--- config.mk ---
export PLATFORM = asap7
export DESIGN_NAME = pc_sequencer
export DESIGN_NICKNAME = d
export VERILOG_FILES = /design/src/rtl/pc_seq_pkg.sv /design/src/rtl/pc_settle_timer.sv /design/src/rtl/pc_sequencer.sv
export SDC_FILE = /design/constraint.sdc
export NUM_CORES = 1
export LEC_CHECK = 0
export BUFFER_PORTS_ARGS = -buffer_cell BUFx2_ASAP7_75t_R
export CAP_MARGIN = 10
export CORE_AREA = 1 1 7.1 7.3
export CORNER = TC
export CTS_BUF_LIST = BUFx8_ASAP7_75t_R
export DETAILED_ROUTE_END_ITERATION = 16
export DIE_AREA = 0 0 8.1 8.3
export PLACE_DENSITY = 0.92
export SLEW_MARGIN = 30
export SYNTH_ARGS = -nofsm -noshare
export SYNTH_HDL_FRONTEND = slang
export SYNTH_SLANG_ARGS = --single-unit
export TNS_END_PERCENT = 20
--- constraint.sdc ---
# times in ps, capacitances in fF
create_clock -name clock -period 510 [get_ports clock]
set_input_delay 76.5 -clock clock [delete_from_list [all_inputs] [get_ports clock]]
set_output_delay 76.5 -clock clock [all_outputs]
set_load 0.5 [all_outputs]
--- src/rtl/pc_seq_pkg.sv ---
// Shared types and encodings for the program-counter sequencer.
package pc_seq_pkg;

    typedef enum logic [2:0] {
        ST_IDLE   = 3'd0,
        ST_RUN    = 3'd1,
        ST_IOWAIT = 3'd2,
        ST_SETTLE = 3'd3,
        ST_HALTED = 3'd4
    } pc_state_e;

    localparam logic [2:0] CLS_SEQ    = 3'd0;
    localparam logic [2:0] CLS_JUMP   = 3'd1;
    localparam logic [2:0] CLS_BRANCH = 3'd2;
    localparam logic [2:0] CLS_JREG   = 3'd3;
    localparam logic [2:0] CLS_HALT   = 3'd4;
    localparam logic [2:0] CLS_IOWAIT = 3'd5;

    localparam logic [1:0] PC_HOLD = 2'd0;
    localparam logic [1:0] PC_INC  = 2'd1;
    localparam logic [1:0] PC_LOAD = 2'd2;

endpackage

--- src/rtl/pc_settle_timer.sv ---
// Settle counter: cleared on load, counts while enabled, flags the last settle cycle.
module pc_settle_timer #(
    parameter int DELAY_CYCLES = 150
) (
    input  logic clock,
    input  logic reset,
    input  logic load,
    input  logic enable,
    output logic done
);
    localparam int CNT_W = $clog2(DELAY_CYCLES + 1);
    localparam logic [CNT_W-1:0] LAST = CNT_W'(DELAY_CYCLES - 1);

    logic [CNT_W-1:0] count_q, count_d;

    always_comb begin
        count_d = count_q;
        if (load) begin
            count_d = '0;
        end else if (enable) begin
            count_d = count_q + CNT_W'(1);
        end
    end

    always_ff @(posedge clock or posedge reset) begin
        if (reset) begin
            count_q <= '0;
        end else begin
            count_q <= count_d;
        end
    end

    assign done = (count_q == LAST);

endmodule

--- src/rtl/pc_sequencer.sv ---
// Drives the program counter's flagPC/newAddress from the decoded instruction class,
// including halt handling and a fixed settle delay after I/O completion.
module pc_sequencer
    import pc_seq_pkg::*;
#(
    parameter int ADDR_W       = 20,
    parameter int DELAY_CYCLES = 150
) (
    input  logic              clock,
    input  logic              reset,
    input  logic              start,
    input  logic              instrValid,
    input  logic [2:0]        instrClass,
    input  logic              branchTaken,
    input  logic [ADDR_W-1:0] immTarget,
    input  logic [ADDR_W-1:0] regTarget,
    input  logic              ioReady,
    output logic [1:0]        flagPC,
    output logic [ADDR_W-1:0] newAddress,
    output logic              pcReset,
    output logic              busy,
    output logic              halted,
    output logic              illegal
);
    pc_state_e state_q, state_d;
    logic      illegal_q, illegal_d;
    logic      tmr_load, tmr_done;

    pc_settle_timer #(.DELAY_CYCLES(DELAY_CYCLES)) u_timer (
        .clock  (clock),
        .reset  (reset),
        .load   (tmr_load),
        .enable (state_q == ST_SETTLE && !tmr_done),
        .done   (tmr_done)
    );

    always_comb begin
        state_d    = state_q;
        illegal_d  = illegal_q;
        flagPC     = PC_HOLD;
        newAddress = '0;
        tmr_load   = 1'b0;
        case (state_q)
            ST_IDLE: begin
                if (start) begin
                    state_d   = ST_RUN;
                    illegal_d = 1'b0;
                end
            end
            ST_RUN: begin
                if (instrValid) begin
                    case (instrClass)
                        CLS_SEQ:    flagPC = PC_INC;
                        CLS_JUMP: begin
                            flagPC     = PC_LOAD;
                            newAddress = immTarget;
                        end
                        CLS_BRANCH: begin
                            if (branchTaken) begin
                                flagPC     = PC_LOAD;
                                newAddress = immTarget;
                            end else begin
                                flagPC = PC_INC;
                            end
                        end
                        CLS_JREG: begin
                            flagPC     = PC_LOAD;
                            newAddress = regTarget;
                        end
                        CLS_HALT:   state_d = ST_HALTED;
                        CLS_IOWAIT: state_d = ST_IOWAIT;
                        default: begin
                            // reserved classes still advance so the program keeps moving
                            flagPC    = PC_INC;
                            illegal_d = 1'b1;
                        end
                    endcase
                end
            end
            ST_IOWAIT: begin
                if (ioReady) begin
                    tmr_load = 1'b1;
                    state_d  = ST_SETTLE;
                end
            end
            ST_SETTLE: begin
                if (tmr_done) begin
                    flagPC  = PC_INC;
                    state_d = ST_RUN;
                end
            end
            ST_HALTED: begin
                if (start) begin
                    state_d = ST_IDLE;
                end
            end
            default: state_d = ST_IDLE;
        endcase
    end

    always_ff @(posedge clock or posedge reset) begin
        if (reset) begin
            state_q   <= ST_IDLE;
            illegal_q <= 1'b0;
        end else begin
            state_q   <= state_d;
            illegal_q <= illegal_d;
        end
    end

    assign pcReset = (state_q == ST_IDLE);
    assign busy    = (state_q == ST_RUN) || (state_q == ST_IOWAIT) || (state_q == ST_SETTLE);
    assign halted  = (state_q == ST_HALTED);
    assign illegal = illegal_q;

endmodule

## Word level (Yosys, flattened, before mapping)

Index checks and enable logic that the tools add are counted.

- Bits in registers: 12
- Input port bits: 49
- Output and inout bits: 26
- Logic and storage cells: 58

- $add $sub $neg: 1
- Equality and inequality tests: 17
- Muxes and demuxes: 24
- Reductions and logical operators: 13

Operators with widths:

| kind | number |
|---|---|
| two-way mux 20 bit | 3 |
| one-hot mux 20 bit (3 select lines) | 1 |
| two-way mux 8 bit | 2 |
| two-way mux 3 bit | 5 |
| one-hot mux 3 bit (5 select lines) | 1 |
| equality test 3 x 2 -> 1 bit, second input constant | 4 |
| inequality test 2 bit, second input constant | 6 |
| equality test 3 bit, second input constant | 3 |
| adder 8 x 1 -> 8 bit, second input constant | 1 |
| equality test 8 bit, second input constant | 1 |
| equality test 3 x 1 -> 1 bit, second input constant | 2 |
| logical NOT 3 bit | 2 |
| two-way mux 1 bit | 6 |
| one-hot mux 2 bit (3 select lines) | 1 |
| one-hot mux 3 bit (2 select lines) | 1 |
| AND reduction 6 bit | 1 |
| OR reduction 6 bit | 1 |
| two-way mux 2 bit | 2 |
| one-hot mux 2 bit (2 select lines) | 1 |
| AND reduction 4 bit | 1 |
| nonzero test 2 bit | 2 |
| OR reduction 2 bit | 2 |
| inequality test 3 x 1 -> 1 bit, second input constant | 1 |
| logical OR 1 bit | 2 |
| 3 further kinds | 3 |

## Longest topological paths before layout

Gate-level depths: netlist of run 1.

- Word-level depth: 5
- Mapped depth: 7
- Depth with buffers taken out: 5

## By module

A second synthesis of run 1 with hierarchy kept.

- Cells, all modules: 161
- Area total of the unflattened synthesis: 18.779 sq um

Modules (own cells, without submodules):

| module | times used | cells an instance | area each (sq um) | sequential area each (sq um) |
|---|---|---|---|---|
| pc_sequencer | 1 | 120 | 12.612 | 1.516 |
| pc_settle_timer | 1 | 41 | 6.167 | 3.033 |

## Least setup slack after synthesis of run 1

OpenSTA, ideal clock, no wires.

- Path type: reg-to-output
- From: reg state_q[0]
- To: out newAddress[0]
- Data arrival time: 225.8 ps
- Data required time: 433.5 ps
- Slack: 207.7 ps
- Stages on the path, launching flop included: 8
- Path buffers: 2
- Path through: DFFASRHQNx1 BUFx4f INVx3 AND3x1 AND2x2 OA211x2 BUFx2 AND2x2

- Word-level cells in the longest chain between the ends: 2

Ends and longest elaborated chain:

| what | RTL line | text |
|---|---|---|
| start, declared | pc_sequencer.sv:25 | `pc_state_e state_q, state_d;` |
| start signal, assigned | pc_sequencer.sv:106 | `state_q <= state_d;` |
| equality test 3 x 1 -> 1 bit | pc_sequencer.sv:43 | `case (state_q)` |
| two-way mux 20 bit | pc_sequencer.sv:43 |  |
| end, declared | pc_sequencer.sv:19 | `output logic [ADDR_W-1:0] newAddress,` |

No other way between the ends.

## Final worst setup path of run 1

- From: reg state_q[0]
- To: out newAddress[16]

The elaborated chain is that of the path after synthesis.

==> results.sh, run 1 <==
export IMPL_status="finished clean"
export IMPL_cts_root_buffer="BUFx8"
export IMPL_yosysTopAreaCell="DFFASRHQNx1"
export IMPL_port_buffer_count=74
export IMPL_finalMaxSlewViolations=0
export IMPL_gr_max_usage_layer="M2"
export IMPL_dp_cells=271
export IMPL_ioPinCount=75
export IMPL_avgSynthCellArea_sq_um=0.1199
export IMPL_areaGrowthSynthToFinish_pct=37.52
export IMPL_num_rows=23
export IMPL_drtIter0Drc=25
export IMPL_fmax_mhz=2524
export IMPL_drt_first_pass_iters=2
export IMPL_instances_no_fill=274
export IMPL_fin_ws_ps=113.8
export IMPL_use_m2_pct=20.35
export IMPL_ir_worst_vdd_uv=2121
export IMPL_synth_area_sq_um=18.11
export IMPL_die_height_microns=8.300
export IMPL_final_core_util_pct=66.30
export IMPL_finalHoldViolations=0
export IMPL_swShare_pct=37.31
export IMPL_reg2regPathDepth=4
export IMPL_viasPerCell=6.248
export IMPL_cp_arrival_ps=320
export IMPL_synth_cells=151
export IMPL_cts_sinks=12
export IMPL_grt_pass1_wl_microns=703
export IMPL_coreArea_sq_um=37.56
export IMPL_synth_flop_cell="DFFASRHQNx1"
export IMPL_yosysSeqAreaShare_pct=25.12
export IMPL_hold_buffers=0
export IMPL_start_util_pct=48.21
export IMPL_pwr_share_comb_pct=51.6
export IMPL_cts_resized=0
export IMPL_cts_clk_slew_worst_paths_ps=11
export IMPL_p_clk_share_pct=21.0
export IMPL_synth_async_sr_flop_share_pct=100.0
export IMPL_use_m3_pct=13.39
export IMPL_hp_class="in -> async"
export IMPL_gp_routability_congestion=0.5369
export IMPL_cp_required_ps=434
export IMPL_grt_setup_unrepaired="false"
export IMPL_power_density_nw_per_um2=5486
export IMPL_cts_buffers=3
export IMPL_die_area_sq_um=67.23
export IMPL_grt_overflow_total=0
export IMPL_crit_fanout=20
export IMPL_insertion_delay_ps=42
export IMPL_cp_startpoint="state_q[0]$_DFFE_PP0P_"
export IMPL_grtUsagem4_pct=3.598
export IMPL_nets=279
export IMPL_fp_dieW_microns=8.100
export IMPL_setup_viol=0
export IMPL_synth_warnings=1
export IMPL_r2r_start="u_timer.count_q[0]$_DFFE_PP0P_"
export IMPL_dp_hpwl_microns=364
export IMPL_wl_microns=439
export IMPL_worstSetupPathType="reg -> out"
export IMPL_power_switching_mw=0.05098
export IMPL_post_place_ws_ps=159.6
export IMPL_diodes=0
export IMPL_skew_ps=1.248
export IMPL_cap_violations=0
export IMPL_synth_area_top_cells="DFFASRHQNx1 (25%), AO22x1 (14%), AND2x2 (12%), OA211x2 (5.2%), AND3x1 (4.8%)"
export IMPL_critPathLaunchType="register"
export IMPL_netlist_cell_type_count=31
export IMPL_cts_setup_buffers=0
export IMPL_fin_crit_sh_pct=77.68
export IMPL_timing_rr_end="state_q[1]$_DFFE_PP0P_"
export IMPL_seqPwrFrac_pct=27.4
export IMPL_drcViolationCount=0
export IMPL_tns_ps=0
export IMPL_grt_max_degree=21
export IMPL_fin_crit_ps=396.2
export IMPL_p_int_mw=0.08562
export IMPL_via_count=1712
export IMPL_clockBufferDepth=2
export IMPL_wire_per_inst_microns=1.602
export IMPL_cts_tree="built"
export IMPL_slew_headroom_pct=67.10
export IMPL_gr_usage_all_layers_pct=8.139
export IMPL_drive_above_1_share_pct=55.70
export IMPL_htreeDepth=1
export IMPL_worstSetupEndpointType="output port"
export IMPL_whs_ps=57.51
export IMPL_r2r_slack_ps=224
export IMPL_synth_top_area_share_pct=25.12
export IMPL_final_antenna_net_count=0
export IMPL_worst_slew_pin_slew_ps=105.3
export IMPL_endpoint="newAddress[16]"
export IMPL_ys_seq_elements=12
export IMPL_power_leakage_nw=21.11
export IMPL_grt_pass1_vias=1535
==> metal layers <==
metal	wire, microns	vias to the layer above
M1	-	687
M2	164	877
M3	169	133
M4	89	15
M5	16	0
M6	0	0
M7	0	-
==> Yosys cell counts (3+ instances only) <==
library cell and count:
DFFASRHQNx1 12, AO22x1 20, NAND2x1 4, AND3x1 10, OA211x2 8, AOI21x1 3
AND4x1 3, AO21x1 9, AND2x2 25, INVx1 13, OA21x2 4, OR2x2 3
OR4x1 5, BUFx2 7, OAI21x1 4
==> power groups by stage <==
stage	clock network, mW	registers (mW)	logic, mW
after floorplan	0	0.0314	0.0651
after global placement	0	0.0377	0.0698
after CTS	0.0294	0.0374	0.0704
after global routing	0.0303	0.0384	0.0737
final	0.0287	0.0375	0.0704
after detailed placement	0	0.0379	0.0704
==> per-stage QoR <==
step                total power, mW  area, sq um
finish                       0.1366        24.90
floorplan                   0.09646        18.59
CTS                          0.1373        24.90
global placement             0.1076        24.38
global route                 0.1424        24.90
detailed placement           0.1083        24.38
==> critical path, cell delays in order (launching register included) <==
cell	delay, ps
DFFASRHQNx1	87
INVx3	24
AND3x1	28
AND2x2	25
OA211x2	60
AND2x2	33
BUFx2	18
==> cell type report <==
type | instances | area, sq um
sequential | 12 | 4.549
tie | 12 | 0.5249
timing repair buffer | 74 | 5.395
fill | 187 | 12.66
tap | 46 | 1.341
multi-input combinational | 111 | 11.81
inverter | 16 | 0.7582
clock buffer | 3 | 0.5249
==> sequential cells by signal, summed over array words and instances (netlist names) <==
signal and flops:
illegal 1, state_q 3, u_timer.count_q 8
==> worst min path at each step <==
stage	endpoint	slack, ps
floorplan	illegal$_DFFE_PP0P_	66
detailed placement	illegal$_DFFE_PP0P_	68
global placement	illegal$_DFFE_PP0P_	67
global route	u_timer.count_q[4]$_DFFE_PP0P_	60
CTS	u_timer.count_q[4]$_DFFE_PP0P_	57
finish	u_timer.count_q[7]$_DFFE_PP0P_	58
==> cells by family (layout without fill, tap and decap cells) <==
logic type | count (synthesis) | in the layout | synth area share (%)
other cells | 1 | 12 | 0.2415
compound gates | 52 | 52 | 33.33
flops | 12 | 12 | 25.12
simple gates | 57 | 57 | 30.11
xor+xnor | 2 | 2 | 1.771
buf+inv | 27 | 93 | 9.420
==> placed cells by master (no fill, tap or decap) <==
| cell | instances |
|---|---|
| AO21x1 | 9 |
| INVx1 | 13 |
| OA211x2 | 8 |
| BUFx2 | 74 |
| TIEHIx1 | 12 |
| AND3x1 | 10 |
| OR4x1 | 5 |
| AO32x2 | 1 |
| AO32x1 | 2 |
| XNOR2x2 | 1 |
| AOI21x1 | 3 |
| OR4x2 | 1 |
| AND4x1 | 3 |
| DFFASRHQNx1 | 12 |
| AND2x2 | 25 |
| AO22x1 | 20 |
| INVx3 | 1 |
| OR3x1 | 2 |
| AO21x2 | 1 |
| OA21x2 | 4 |
| AND3x4 | 1 |
| OR2x2 | 3 |
| BUFx8 | 3 |
| AND5x2 | 1 |
| XOR2x2 | 1 |
| INVx2 | 2 |
| OAI21x1 | 4 |
| NAND2x1 | 4 |
| NOR2x1 | 2 |
Power figures use the tool's default switching activity.
==> run 2: changes to the inputs <==
Settings changed: CORE_AREA 1 1 7.1 7.3 to 1 1 7.3 7.5, DIE_AREA 0 0 8.1 8.3 to 0 0 8.3 8.5, PLACE_DENSITY 0.92 to 0.87.
Clock period 510 ps to 380 ps, I/O delays scaled along.
==> results.sh, run 2 (synthesis results as in run 1) <==
export IMPL_start_util_pct=46.55
export IMPL_drive_above_1_share_pct=56.47
export IMPL_use_m3_pct=14.58
export IMPL_tns_ps=0
export IMPL_gr_max_usage_layer="M2"
export IMPL_cts_root_buffer="BUFx8"
export IMPL_wl_microns=441
export IMPL_skew_ps=1.108
export IMPL_cts_tree="built"
export IMPL_cts_sinks=12
export IMPL_hp_class="in -> async"
export IMPL_gp_routability_congestion=0.4997
export IMPL_htreeDepth=1
export IMPL_fin_crit_sh_pct=92.21
export IMPL_power_switching_mw=0.07148
export IMPL_cts_buffers=3
export IMPL_grt_pass1_vias=1604
export IMPL_diodes=0
export IMPL_drtIter0Drc=36
export IMPL_power_leakage_nw=21.79
export IMPL_p_clk_share_pct=24.7
export IMPL_grtUsagem4_pct=2.859
export IMPL_largest_reg_flops=8
export IMPL_use_m2_pct=15.94
export IMPL_insertion_delay_ps=43
export IMPL_power_density_nw_per_um2=7850
export IMPL_fillers=230
export IMPL_m2_length_microns=152
export IMPL_hold_buffers=0
export IMPL_ir_worst_vdd_uv=3356
export IMPL_status="finished clean"
export IMPL_drcViolationCount=0
export IMPL_fmax_mhz=2854
export IMPL_seq_area_sq_um=4.549
export IMPL_nets=282
export IMPL_port_buffer_count=74
export IMPL_critPathLaunchType="register"
export IMPL_final_area_sq_um=25.34
export IMPL_via_count=1739
export IMPL_pwr_share_comb_pct=53.2
export IMPL_cts_setup_buffers=0
export IMPL_drt_first_pass_iters=2
export IMPL_viasPerCell=6.255
export IMPL_die_area_sq_um=70.55
export IMPL_grt_setup_unrepaired="false"
export IMPL_cp_required_ps=323
export IMPL_multi_input_area_sq_um=11.81
export IMPL_slew_headroom_pct=67.41
export IMPL_grt_max_degree=21
export IMPL_placed_cell_area_sq_um=24.64
export IMPL_finalHoldViolations=0
export IMPL_final_antenna_net_count=0
export IMPL_num_rows=23
export IMPL_coreArea_sq_um=38.90
export IMPL_m3_wirelength_microns=203
export IMPL_cts_resized=0
export IMPL_p_int_mw=0.1274
export IMPL_largest_register="u_timer.count_q"
export IMPL_gr_usage_all_layers_pct=7.679
export IMPL_grt_overflow_total=0
export IMPL_clockBufferDepth=2
export IMPL_cts_clk_slew_worst_paths_ps=12
export IMPL_swShare_pct=35.93
export IMPL_crit_fanout=20
export IMPL_cp_arrival_ps=293
export IMPL_worst_slew_pin_slew_ps=104.3
export IMPL_areaGrowthSynthToFinish_pct=39.94
export IMPL_die_height_microns=8.500
export IMPL_seqPwrFrac_pct=22.1
export IMPL_worstSetupEndpointType="output port"
export IMPL_wire_per_inst_microns=1.586
export IMPL_ioPinCount=75
export IMPL_finalMaxSlewViolations=0
export IMPL_cap_violations=0
export IMPL_fin_crit_ps=350.4
export IMPL_dp_hpwl_microns=360.3
export IMPL_fp_dieW_microns=8.300
export IMPL_final_common_cell="BUFx2"
export IMPL_grt_pass1_wl_microns=690
export IMPL_dr_wl_m4_microns=44
export IMPL_final_cell_mix="BUFx2 (74), AND2x2 (25), AO22x1 (20)"
export IMPL_setup_viol=0
export IMPL_worstSetupPathType="reg -> out"
-- run 2: path summary, 6_finish.rpt --
kind	startpoint	endpoint	slack (ps)	cells after the start
hold / removal	reset	state_q[0]$_DFFE_PP0P_	36	2
hold reg to reg	illegal$_DFFE_PP0P_	illegal$_DFFE_PP0P_	68	3
setup / recovery	state_q[0]$_DFFE_PP0P_	newAddress[4]	30	6
max in group asynchronous	reset	u_timer.count_q[2]$_DFFE_PP0P_	322	2
setup reg to reg	u_timer.count_q[0]$_DFFE_PP0P_	state_q[1]$_DFFE_PP0P_	92	4
min in group clock	instrClass[2]	illegal$_DFFE_PP0P_	60	4
-- run 2: routing by layer --
layer | vias up | share of wire [%]
M6 | 0 | 0
M1 | 694 | -
M5 | 0 | 9.3
M2 | 869 | 34
M4 | 55 | 10
M7 | - | 0
M3 | 121 | 46
-- run 2: power by group through the flow --
stage	Combinational (mW)	Sequential (mW)	Clock [mW]
floorplan	0.0873	0.0421	0
global placement	0.105	0.0441	0
detailed placement	0.106	0.0443	0
CTS	0.106	0.0439	0.0498
global route	0.111	0.0445	0.0508
finish	0.106	0.0439	0.0492
-- run 2: critical path: stages (launching register included) --
cell,delay (ps)
DFFASRHQNx1,68
INVx3,20
AND3x1,34
AND2x2,27
OA211x2,53
AND2x2,28
BUFx2,17
-- run 2: per-stage QoR --
stage	hold WS (ps)	setup slack, ps	instances	power [mW]	utilization, %
final	36.27	29.61	278	0.1989	65.14
after detailed placement	68.35	72.35	274	0.1502	63.34
after floorplan	60.60	97.15	162	0.1295	-
after CTS	37.88	30.16	278	0.1998	65.14
after global routing	39.30	22.25	278	0.2059	65.14
after global placement	67.44	73.81	274	0.1493	63.34
-- run 2: final cells by class --
type                       instances  share of cell area, %
tie                               12                  2.071
multi-input combinational        111                  46.61
sequential                        12                  17.95
clock buffer                       4                  2.762
timing repair buffer              77                  22.32
tap                               46                  5.293
inverter                          16                  2.992
